<file path="config.mk">
export PLATFORM = asap7
export DESIGN_NAME = link_control
export DESIGN_NICKNAME = d
export VERILOG_FILES = /design/src/rtl/link_pkg.sv /design/src/rtl/link_frame_pacer.sv /design/src/rtl/link_control.sv
export SDC_FILE = /design/constraint.sdc
export NUM_CORES = 1
export LEC_CHECK = 0
export BUFFER_PORTS_ARGS = -buffer_cell BUFx2_ASAP7_75t_R
export CELL_PAD_IN_SITES_DETAIL_PLACEMENT = 1
export CELL_PAD_IN_SITES_GLOBAL_PLACEMENT = 1
export CORE_MARGIN = 3
export CORE_UTILIZATION = 43
export CORNER = BC
export DETAILED_ROUTE_END_ITERATION = 7
export GPL_TIMING_DRIVEN = 0
export PLACE_DENSITY_LB_ADDON = 0.1
export RECOVER_POWER = 100
export SLEW_MARGIN = 20
export SYNTH_ARGS = -nofsm -noshare
export SYNTH_HDL_FRONTEND = slang
export SYNTH_SLANG_ARGS = --single-unit
</file>
<file path="constraint.sdc">
# times in ps, capacitances in fF
create_clock -name clock -period 495 [get_ports clock]
set_clock_uncertainty 5 [all_clocks]
set_input_delay 123.75 -clock clock [delete_from_list [all_inputs] [get_ports clock]]
set_output_delay 123.75 -clock clock [all_outputs]
set_load 1 [all_outputs]
</file>
<file path="src/rtl/link_pkg.sv">
// Shared encodings and map geometry defaults for the player link_control slice.
package link_pkg;

  typedef enum logic [2:0] {
    S_RESET     = 3'd0,
    S_INIT      = 3'd1,
    S_DRAW_MAP  = 3'd2,
    S_DRAW_CHAR = 3'd3,
    S_WAIT      = 3'd4,
    S_DECIDE    = 3'd5,
    S_CMD       = 3'd6
  } state_t;

  typedef enum logic [1:0] {
    UP    = 2'b00,
    DOWN  = 2'b01,
    LEFT  = 2'b10,
    RIGHT = 2'b11
  } dir_t;

  typedef enum logic [1:0] {
    CMD_IDLE   = 2'd0,
    CMD_ATTACK = 2'd1,
    CMD_MOVE   = 2'd2
  } cmd_t;

  localparam int MAP_W_DEF  = 256;
  localparam int MAP_H_DEF  = 176;
  localparam int SPRITE_DEF = 16;
  localparam int CNT_W      = 4;

endpackage

</file>
<file path="src/rtl/link_frame_pacer.sv">
// Frame pending flag plus move-rate and attack-lockout counters; all state updates on the
// cycle that enters DECIDE (load_lock excepted). Optional LINK_CTRL_OVERRUN_EN adds overrun_cnt.
module link_frame_pacer
  import link_pkg::*;
#(
  parameter int MOVE_DIV      = 2,
  parameter int ATTACK_FRAMES = 8
) (
  input  logic       clock,
  input  logic       reset,
  input  logic       armed,
  input  logic       frame_tick,
  input  logic       decide,
  input  logic       load_lock,
`ifdef LINK_CTRL_OVERRUN_EN
  output logic [7:0] overrun_cnt,
`endif
  output logic       pending,
  output logic       move_ok,
  output logic       locked
);

  logic             tick_in;
  logic             pending_q, pending_d;
  logic             move_ok_q, move_ok_d;
  logic             locked_q, locked_d;
  logic [CNT_W-1:0] move_cnt_q, move_cnt_d;
  logic [CNT_W-1:0] lock_cnt_q, lock_cnt_d;

  assign tick_in = armed && frame_tick;

  // move_ok/locked capture the counters before this visit's update so DECIDE sees them.
  always_comb begin
    pending_d  = pending_q;
    move_ok_d  = move_ok_q;
    locked_d   = locked_q;
    move_cnt_d = move_cnt_q;
    lock_cnt_d = lock_cnt_q;
    if (decide) begin
      pending_d  = 1'b0;
      move_ok_d  = (move_cnt_q == '0);
      locked_d   = (lock_cnt_q != '0);
      move_cnt_d = (move_cnt_q == CNT_W'(MOVE_DIV - 1)) ? '0 : move_cnt_q + 1'b1;
      if (lock_cnt_q != '0) lock_cnt_d = lock_cnt_q - 1'b1;
    end
    if (tick_in) pending_d = 1'b1;
    if (load_lock) lock_cnt_d = CNT_W'(ATTACK_FRAMES);
  end

  always_ff @(posedge clock) begin
    if (reset) begin
      pending_q  <= 1'b0;
      move_ok_q  <= 1'b0;
      locked_q   <= 1'b0;
      move_cnt_q <= '0;
      lock_cnt_q <= '0;
    end else begin
      pending_q  <= pending_d;
      move_ok_q  <= move_ok_d;
      locked_q   <= locked_d;
      move_cnt_q <= move_cnt_d;
      lock_cnt_q <= lock_cnt_d;
    end
  end

  assign pending = pending_q;
  assign move_ok = move_ok_q;
  assign locked  = locked_q;

`ifdef LINK_CTRL_OVERRUN_EN
  logic [7:0] overrun_q, overrun_d;

  always_comb begin
    overrun_d = overrun_q;
    if (tick_in && pending_q && !decide && (overrun_q != 8'hFF)) overrun_d = overrun_q + 8'd1;
  end

  always_ff @(posedge clock) begin
    if (reset) overrun_q <= 8'd0;
    else       overrun_q <= overrun_d;
  end

  assign overrun_cnt = overrun_q;
`endif

endmodule

</file>
<file path="src/rtl/link_control.sv">
// Player game-loop FSM: one-hot registered strobes, map/char redraw handshakes, one command
// per frame 3 cycles after a tick seen in WAIT. Optional LINK_CTRL_OVERRUN_EN exposes overrun_cnt.
module link_control
  import link_pkg::*;
#(
  parameter int MOVE_DIV      = 2,
  parameter int ATTACK_FRAMES = 8,
  parameter int MAP_W         = MAP_W_DEF,
  parameter int MAP_H         = MAP_H_DEF,
  parameter int SPRITE        = SPRITE_DEF
) (
  input  logic       clock,
  input  logic       reset,
  input  logic       start,
  input  logic       btn_up,
  input  logic       btn_down,
  input  logic       btn_left,
  input  logic       btn_right,
  input  logic       btn_attack,
  input  logic       frame_tick,
  input  logic [7:0] link_x,
  input  logic [7:0] link_y,
  input  logic       map_done,
  input  logic       char_done,
  output logic       init,
  output logic       idle,
  output logic       attack,
  output logic       move_up,
  output logic       move_down,
  output logic       move_left,
  output logic       move_right,
  output logic       draw_map,
  output logic       draw_char,
`ifdef LINK_CTRL_OVERRUN_EN
  output logic [7:0] overrun_cnt,
`endif
  output logic       busy
);

  localparam logic [8:0] DOWN_LIM  = 9'(MAP_H - SPRITE);
  localparam logic [8:0] RIGHT_LIM = 9'(MAP_W - SPRITE);

  state_t state_q, state_d;
  cmd_t   cmd_d;
  dir_t   dir_d;
  logic   pending, move_ok, locked;
  logic   decide, load_lock, armed;
  logic   up_ok, down_ok, left_ok, right_ok;

  logic init_q, init_d, idle_q, idle_d, attack_q, attack_d;
  logic move_up_q, move_up_d, move_down_q, move_down_d;
  logic move_left_q, move_left_d, move_right_q, move_right_d;
  logic draw_map_q, draw_map_d, draw_char_q, draw_char_d, busy_q, busy_d;

  assign up_ok    = btn_up && (link_y != 8'd0);
  assign down_ok  = btn_down && ({1'b0, link_y} < DOWN_LIM);
  assign left_ok  = btn_left && (link_x != 8'd0);
  assign right_ok = btn_right && ({1'b0, link_x} < RIGHT_LIM);

  assign decide    = (state_q == S_WAIT) && pending;
  assign load_lock = (state_q == S_DECIDE) && (cmd_d == CMD_ATTACK);
  assign armed     = (state_q != S_RESET);

  link_frame_pacer #(
    .MOVE_DIV     (MOVE_DIV),
    .ATTACK_FRAMES(ATTACK_FRAMES)
  ) u_pacer (
    .clock      (clock),
    .reset      (reset),
    .armed      (armed),
    .frame_tick (frame_tick),
    .decide     (decide),
    .load_lock  (load_lock),
`ifdef LINK_CTRL_OVERRUN_EN
    .overrun_cnt(overrun_cnt),
`endif
    .pending    (pending),
    .move_ok    (move_ok),
    .locked     (locked)
  );

  always_comb begin
    state_d = state_q;
    cmd_d   = CMD_IDLE;
    dir_d   = UP;
    case (state_q)
      S_RESET:     if (start) state_d = S_INIT;
      S_INIT:      state_d = S_DRAW_MAP;
      S_DRAW_MAP:  if (map_done) state_d = S_DRAW_CHAR;
      S_DRAW_CHAR: if (char_done) state_d = S_WAIT;
      S_WAIT:      if (pending) state_d = S_DECIDE;
      S_DECIDE: begin
        state_d = S_CMD;
        if (locked)          cmd_d = CMD_IDLE;
        else if (btn_attack) cmd_d = CMD_ATTACK;
        else if (!move_ok)   cmd_d = CMD_IDLE;
        else if (up_ok)    begin cmd_d = CMD_MOVE; dir_d = UP;    end
        else if (down_ok)  begin cmd_d = CMD_MOVE; dir_d = DOWN;  end
        else if (left_ok)  begin cmd_d = CMD_MOVE; dir_d = LEFT;  end
        else if (right_ok) begin cmd_d = CMD_MOVE; dir_d = RIGHT; end
      end
      S_CMD:       state_d = S_DRAW_MAP;
      default:     state_d = S_RESET;
    endcase
  end

  // Outputs are decoded from the next state so they line up with the registered state.
  always_comb begin
    init_d       = (state_d == S_INIT);
    idle_d       = (state_d == S_WAIT) || ((state_d == S_CMD) && (cmd_d == CMD_IDLE));
    attack_d     = (state_d == S_CMD) && (cmd_d == CMD_ATTACK);
    move_up_d    = (state_d == S_CMD) && (cmd_d == CMD_MOVE) && (dir_d == UP);
    move_down_d  = (state_d == S_CMD) && (cmd_d == CMD_MOVE) && (dir_d == DOWN);
    move_left_d  = (state_d == S_CMD) && (cmd_d == CMD_MOVE) && (dir_d == LEFT);
    move_right_d = (state_d == S_CMD) && (cmd_d == CMD_MOVE) && (dir_d == RIGHT);
    draw_map_d   = (state_d == S_DRAW_MAP);
    draw_char_d  = (state_d == S_DRAW_CHAR);
    busy_d       = (state_d != S_RESET) && (state_d != S_WAIT);
  end

  always_ff @(posedge clock) begin
    if (reset) begin
      state_q      <= S_RESET;
      init_q       <= 1'b0;
      idle_q       <= 1'b0;
      attack_q     <= 1'b0;
      move_up_q    <= 1'b0;
      move_down_q  <= 1'b0;
      move_left_q  <= 1'b0;
      move_right_q <= 1'b0;
      draw_map_q   <= 1'b0;
      draw_char_q  <= 1'b0;
      busy_q       <= 1'b0;
    end else begin
      state_q      <= state_d;
      init_q       <= init_d;
      idle_q       <= idle_d;
      attack_q     <= attack_d;
      move_up_q    <= move_up_d;
      move_down_q  <= move_down_d;
      move_left_q  <= move_left_d;
      move_right_q <= move_right_d;
      draw_map_q   <= draw_map_d;
      draw_char_q  <= draw_char_d;
      busy_q       <= busy_d;
    end
  end

  assign init       = init_q;
  assign idle       = idle_q;
  assign attack     = attack_q;
  assign move_up    = move_up_q;
  assign move_down  = move_down_q;
  assign move_left  = move_left_q;
  assign move_right = move_right_q;
  assign draw_map   = draw_map_q;
  assign draw_char  = draw_char_q;
  assign busy       = busy_q;

endmodule

</file>
# ---- Word level (Yosys, flattened, before mapping)
# Cells that the tools add are included.
dict set report word_totals {
  elab_cells 98
  register_bits 24
  out_inout_bits 10
  inputBits 27
}
dict set report op_classes {
  reduce_logical 32
  n_eq_ne 18
  addsub 2
  mux 27
  n_lt_le_gt_ge 2
}
# op count
set op_table {}
lappend op_table {{$mux W2} 16}
lappend op_table {{$pmux W3 S6} 1}
lappend op_table {{$lt A8 B8 Y1 const B} 2}
lappend op_table {{$mux W4} 4}
lappend op_table {{$reduce_bool A8 Y1} 2}
lappend op_table {{$eq A3 B3 Y1 const B} 5}
lappend op_table {{$logic_and A1 B1 Y1} 15}
lappend op_table {{$eq A3 B2 Y1 const B} 4}
lappend op_table {{$mux W3} 4}
lappend op_table {{$eq A2 B2 Y1 const B} 3}
lappend op_table {{$eq A3 B1 Y1 const B} 2}
lappend op_table {{$reduce_bool A2 Y1} 3}
lappend op_table {{$reduce_bool A3 Y1} 2}
lappend op_table {{$add A4 B1 Y4 const B} 1}
lappend op_table {{$eq A2 B1 Y1 const B} 2}
lappend op_table {{$eq A4 B1 Y1 const B} 1}
lappend op_table {{$logic_not A2 Y1} 2}
lappend op_table {{$logic_not A4 Y1} 1}
lappend op_table {{$reduce_and A2 Y1} 2}
lappend op_table {{$reduce_bool A4 Y1} 1}
lappend op_table {{$reduce_or A2 Y1} 2}
lappend op_table {{$sub A4 B1 Y4 const B} 1}
lappend op_table {{$logic_not A3 Y1} 1}
lappend op_table {{$ne A3 B3 Y1 const B} 1}
lappend op_table {{other kinds (2)} 3}

# ---- Depth between registers and ports, before layout
# Gate-level depths: netlist of run 1.
dict set report logic_depth {
  depth_word 14
  ltp_mapped 6
  ltp_nobuf 5
}

# ---- By module
# From an unflattened synthesis of run 1, not the netlist that was laid out.
dict set report hier_totals {
  hier_cells 139
  area_unflattened_um2 17.263
}
# mod instances seq_area_each_um2 cells_per_inst area_each_um2
set by_module_without_submodules {}
lappend by_module_without_submodules {link_control 1 3.791 82 9.564}
lappend by_module_without_submodules {link_frame_pacer 1 3.208 57 7.698}

# ---- Worst setup path after synthesis of run 1
# No wires, ideal clock.
dict set report synth_path {
  kind {input -> register}
  from {input reset}
  to {register move_right_q, in the netlist move_right}
  setup_slack_ps 246.1
  stages 4
  n_path_buf 1
  arrival_time_ps 228.5
  setup_time_ps 15.4
  required_time_ps 474.6
  cell_sequence {BUFx2 INVx1 AND3x1 AND5x2}
}
# item line
set synth_lines {}
lappend synth_lines {{start: declaration} link_control.sv:13} ;# input logic reset,
lappend synth_lines {{end signal: assignment} link_control.sv:142} ;# move_right_q <= move_right_d;
lappend synth_lines {{end: declaration} link_control.sv:52} ;# logic move_left_q, move_left_d, move_right_q, move_right_d;

# ---- Worst setup path after layout of run 1
dict set report layout_path {
  from {register draw_char_q, in the netlist draw_char}
  to {output draw_char}
}
# item line
set layout_lines {}
lappend layout_lines {{start: declaration} link_control.sv:53} ;# logic draw_map_q, draw_map_d, draw_char_q, draw_char_d, busy_q, busy_d;
lappend layout_lines {{start signal: assignment} link_control.sv:144} ;# draw_char_q <= draw_char_d;
lappend layout_lines {{end: declaration} link_control.sv:33} ;# output logic draw_char,
# No word-level cell between the ends.

==> flow_metrics.py, run 1 <==
metrics = {
    "die": {
        "die_w_um": 12.3,
        "dieArea_sq_um": 152,
        "start_util_pct": 46.4,
        "die_h_um": 12.3,
        "core_sq_um": 37.2,
        "pin_count": 37,
        "rows": 22,
    },
    "clock_tree": {
        "insertion_delay_ps": 37,
        "cts_sinks": 24,
        "cts_tree": "built",
        "cts_root_buf": "BUFx2",
        "cts_buffers": 3,
        "cts_setup_buffers": 0,
        "cts_hold_buf": 0,
        "clkSlewWorstSetupHoldPaths_ps": 30,
        "clock_path_buffers": 2,
        "cts_resized": 0,
        "htreeDepth": 1,
    },
    "synthesis": {
        "syn_avg_cell_area_sq_um": 0.132,
        "ys_seq_area_share_pct": 40.5,
        "synth_warnings": 1,
        "syn-num-nets": 158,
        "yosys-top-cells-area": "DFFHQNx1, NOR2x1, INVx1",
        "synth_top_area_share_pct": 40.5,
        "synth_seq_cells": 24,
        "synth_top_flop_cell": "DFFHQNx1",
        "yosys.cell_types.count": 33,
        "netlist_instances": 131,
        "synth_area_leader_cell": "DFFHQNx1",
        "netlist_area_sq_um": 17.3,
        "ys_async_sr_fraction_pct": 0,
    },
    "drt": {
        "dr_wl_m3_um": 181,
        "highest_layer": "M5",
        "wl_m2_um": 155,
        "drc": 0,
        "detail_route.wl_per_cell_um": 1.88,
        "route.m4.wl_um": 26,
        "drt_iter0_drc": 17,
        "routed_wl_um": 402,
        "vias": 1222,
        "postRouteAntennaNets": 0,
        "dr.pass1.iters": 2,
        "viasPerCell": 5.71,
    },
    "grt": {
        "grt_max_degree": 14,
        "grt.total_usage_pct": 3.32,
        "grt_pass1_wl_um": 648,
        "overflow": 0,
        "grt_pass1_vias": 1299,
    },
    "setup_path": {
        "crit_family": "flip-flops",
        "cp_slowest_stage_delay_ps": 40,
        "worst-setup-path-type": "flop to primary output",
        "crit_slowest_cell": "DFFHQNx1",
        "crit_chain": "INVx1, BUFx2",
        "cp.required_ps": 366,
        "cp.buffers_inverters": 2,
        "critPathMaxFanout": 1,
        "cp-end-kind": "primary output",
        "arrival_ps": 97,
        "cp-start-kind": "flop",
    },
    "timing": {
        "clock.fmax_mhz": 4430,
        "fin_setup_tns_ps": 0,
        "finalHoldViolCount": 0,
        "tightest_slew_ps": 64.2,
        "timing.final.crit_share_pct": 45.6,
        "setup_viol": 0,
        "grt_setup_unrepaired": "false",
        "slew_headroom_pct": 79.9,
        "min_period_ps": 226,
        "slew_violations": 0,
    },
    "layout": {
        "fillers": 278,
        "post-route-cell-area_sq_um": 21.3,
        "antenna_cells": 0,
        "final_nets": 198,
        "finalNonFillerCells": 214,
        "area_growth_pct": 23.4,
        "drive_gt1_share_pct": 40.6,
    },
    "power": {
        "p_leak_nw": 13.1,
        "power_density_nw_per_um2": 6480,
        "vdd_drop_max_mv": 1.91,
    },
    "placed_design": {
        "routabilityCongestion": 0.511,
        "place_inst": 210,
        "dpl.hpwl_um": 353,
        "dpl-instance-area_sq_um": 21.1,
        "placement.io_buffers": 35,
    },
    "flow_run": {
        "maxCapViolations": 0,
    },
    "status": {
        "outcome": "finished clean",
    },
    "worst_hold_path": {
        "min_path_type": "flop to flop",
    },
}
Yosys cell counts, types with 2 or more instances:
library cell and count:
OA211x2 3, XNOR2x2 2, OAI21x1 5, AND3x1 9, NAND2x1 4, INVx1 22, AND4x1 4, BUFx6f 2
DFFHQNx1 24, NOR2x1 12, AND2x2 7, OA21x2 4, OR4x1 6, AND2x4 2, AOI21x1 3, OR2x2 2
AO21x1 4
state kept, by name (all words and copies together), names as in the netlist:
register / cells
move_right: 1
move_up: 1
u_pacer.pending: 1
init: 1
draw_char: 1
u_pacer.lock_cnt_q: 4
attack: 1
u_pacer.move_ok: 1
draw_map: 1
u_pacer.move_cnt_q: 4
u_pacer.locked: 1
busy: 1
idle: 1
move_down: 1
move_left: 1
state_q: 3
kinds of logic (layout without fill, tap and decap cells):
family	after synthesis	after routing	share of synthesized area, %
simple gates	55	55	32.8
xor+xnor	3	3	2.78
flops	24	24	40.5
buf+inv	26	65	8.02
compound gates	23	23	15.9
layout by cell type, fill, tap and decap left out:
cell type	synthesis	layout
BUFx2	1	39
AOI22x1	1	1
OR2x2	2	2
AND5x2	1	1
AO31x2	1	1
BUFx6f	2	2
OR4x1	6	6
AND2x2	7	7
AOI211x1	1	1
OAI21x1	5	5
OA21x2	4	4
AOI21x1	3	3
NAND2x2	1	1
NAND2x1	4	4
DFFHQNx1	24	24
INVx2	1	1
AND2x4	2	2
AND3x1	9	9
BUFx4f	0	1
XNOR2x2	2	2
OR2x4	0	1
AO21x1	4	4
AND4x1	4	4
AND3x4	1	1
XOR2x2	1	1
AND5x1	1	1
NOR2x1	12	13
OA211x2	3	3
OR5x1	1	1
AO221x1	1	1
INVx1	22	22
OR3x1	1	2
where the power goes:
part / internal, mW / switching, mW / total [mW] / leakage [nW]
combinational: 0.0126 / 0.0124 / 0.0250 / 8.96
clock: 0.0132 / 0.0230 / 0.0361 / 0.217
sequential: 0.0760 / 0.00105 / 0.0770 / 3.94
final timing paths:
check,start,end,slack (ps),cells after the start
setup / recovery,draw_char$_SDFF_PP0_,draw_char,269,2
hold / removal,u_pacer.lock_cnt_q[3]$_SDFFE_PP0P_,u_pacer.lock_cnt_q[3]$_SDFFE_PP0P_,46,2
setup reg to reg,state_q[2]$_SDFF_PP0_,idle$_SDFF_PP0_,296,4
hold reg to reg,u_pacer.lock_cnt_q[3]$_SDFFE_PP0P_,u_pacer.lock_cnt_q[3]$_SDFFE_PP0P_,46,2
final cells by class:
class,instances,area [sq um],share of cell area [%]
Clock buffer,4,0.335,1.57
Buffer,3,0.365,1.71
Tap cell,44,1.28,6.02
Multi-Input combinational cell,81,8.76,41.1
Timing Repair Buffer,35,2.55,12.0
Sequential cell,24,7.00,32.8
Inverter,23,1.02,4.79
metal layers:
layer	global-route usage, %	up-vias
M1	-	516
M5	1.98	0
M4	1.31	23
M3	6.35	55
M2	6.62	628
M6	0	0
M7	0	-
metrics by stage:
stage	worst slack [ps]	util (%)	hold slack, ps	power, mW
after floorplan	246	-	41.5	0.0970
after global placement	232	56.7	43.5	0.105
after detailed placement	231	56.7	45.0	0.106
after CTS	268	57.6	46.2	0.139
after global routing	264	57.3	48.4	0.142
final	269	57.3	46.3	0.138
worst reg2reg max path: stages, from the launching register on:
cell and delay [ps]:
DFFHQNx1 56, OR2x4 33, NOR2x1 33, AOI211x1 33
OA211x2 43
Note: power is estimated with default switching activity, not from simulation.
==> run 2, diff against run 1 <==
- CORE_UTILIZATION: 43 -> 40
- clock period: 495 -> 230 ps (I/O delays scaled with it)
==> run 2 against run 1 <==
Effect of this change: sequential share of layout area rose by 0.11 points; utilization down 4.9 points; largest cell class unchanged; critical endpoint is now idle$_SDFF_PP0_; cell area fell by 0.34%; via count increased by 2.5%; count of clock-buffer cells in the layout did not move; non-clock buffer count stayed put.
==> flow_metrics.py, run 2 (same netlist as run 1, synthesis figures left out) <==
metrics = {
    "flow_run": {
        "maxCapViolations": 0,
    },
    "layout": {
        "antenna_cells": 0,
        "final_nets": 198,
        "final_cell_mix": "BUFx2, DFFHQNx1, INVx1, NOR2x1, AND3x1",
        "area_growth_pct": 23.0,
        "reg_top3": "u_pacer.lock_cnt_q (4), u_pacer.move_cnt_q (4), state_q (3)",
        "post-route-cell-area_sq_um": 21.2,
        "drive_gt1_share_pct": 40.0,
        "final_common_cell": "BUFx2",
        "fillers": 307,
    },
    "clock_tree": {
        "cts_hold_buf": 0,
        "htreeDepth": 1,
        "cts_buffers": 3,
        "cts_root_buf": "BUFx2",
        "insertion_delay_ps": 37,
        "cts_setup_buffers": 0,
        "clock_path_buffers": 2,
        "cts_tree": "built",
        "cts_resized": 0,
        "clkSlewWorstSetupHoldPaths_ps": 29,
        "cts_sinks": 24,
    },
    "drt": {
        "routed_wl_um": 418,
        "vias": 1252,
        "drt_iter0_drc": 16,
        "postRouteAntennaNets": 0,
        "detail_route.wl_per_cell_um": 1.94,
        "drc": 0,
        "dr.pass1.iters": 2,
        "viasPerCell": 5.80,
    },
    "die": {
        "core_sq_um": 40.6,
        "rows": 23,
        "die_w_um": 12.6,
        "dieArea_sq_um": 158,
        "die_h_um": 12.6,
        "start_util_pct": 42.6,
        "pin_count": 37,
    },
    "power": {
        "vdd_drop_max_mv": 4.02,
        "power_density_nw_per_um2": 13900,
        "p_leak_nw": 12.9,
        "p_total_uw": 296,
    },
    "setup_path": {
        "cp-start-kind": "flop",
        "arrival_ps": 229,
        "worst-setup-path-type": "flop to flop",
        "crit_slowest_cell": "DFFHQNx1",
        "cp-end-kind": "flop",
        "critPathMaxFanout": 10,
        "crit_family": "compound AO/OA/AOI/OAI gates",
        "cp_slowest_stage_delay_ps": 55,
        "cp.buffers_inverters": 0,
        "cp.required_ps": 263,
        "crit_chain": "OR2x4, NOR2x1, AOI211x1, OA211x2",
    },
    "timing": {
        "min_period_ps": 196,
        "grt_setup_unrepaired": "false",
        "tightest_slew_ps": 63.7,
        "finalHoldViolCount": 0,
        "slew_violations": 0,
        "setup_viol": 0,
        "holdWs_ps": 24.6,
        "clock.fmax_mhz": 5110,
        "timing.final.crit_share_pct": 85.1,
        "fin_setup_tns_ps": 0,
        "worst_slack_ps": 34.3,
        "slew_headroom_pct": 80.1,
    },
    "placed_design": {
        "routabilityCongestion": 0.477,
        "dp_slack_ps": 32.2,
        "dpl.hpwl_um": 358,
        "placement.io_buffers": 35,
        "dpl-instance-area_sq_um": 21.2,
    },
    "grt": {
        "overflow": 0,
        "grt.total_usage_pct": 3.15,
        "grt_max_degree": 14,
        "grt_pass1_vias": 1303,
        "grt_pass1_wl_um": 641,
    },
    "worst_hold_path": {
        "min_path_type": "input port to flop",
    },
    "status": {
        "outcome": "finished clean",
    },
}
==> run 2: layout make-up <==
| type | count | area (sq um) | share of cell area, % |
|---|---|---|---|
| buffer | 3 | 0.292 | 1.37 |
| clock buffer | 4 | 0.335 | 1.58 |
| sequential | 24 | 7.00 | 32.9 |
| multi-input combinational | 81 | 8.70 | 41.0 |
| inverter | 23 | 1.02 | 4.80 |
| timing repair buffer | 35 | 2.55 | 12.0 |
| tap | 46 | 1.34 | 6.31 |
==> run 2: stage by stage <==
stage          cells  util [%]
2_1_floorplan    131         -
3_3_place_gp     212      52.2
3_5_place_dp     212      52.2
4_1_cts          216      53.0
5_1_grt          216      52.4
6_report         216      52.4
==> run 2: path summary, 6_finish.rpt <==
kind	cells past startpoint	slack [ps]	start	to
setup / recovery	4	34	state_q[2]$_SDFF_PP0_	idle$_SDFF_PP0_
hold / removal	2	25	btn_down	move_down$_SDFF_PP0_
setup reg to reg	4	34	state_q[2]$_SDFF_PP0_	idle$_SDFF_PP0_
hold reg to reg	2	47	u_pacer.move_cnt_q[2]$_SDFFE_PP0P_	u_pacer.move_cnt_q[2]$_SDFFE_PP0P_
==> run 2: where the power goes <==
| part | internal (mW) | switching [mW] |
|---|---|---|
| Clock | 0.0283 | 0.0494 |
| Combinational | 0.0259 | 0.0264 |
| Sequential | 0.164 | 0.00210 |
| Total | 0.218 | 0.0779 |
==> run 2: layer usage <==
layer  wire (um)  global-route usage [%]
M6             0                       0
M7             0                       0
M3           186                    5.87
M2           148                    5.53
M4            19                    1.10
M5            64                    3.04
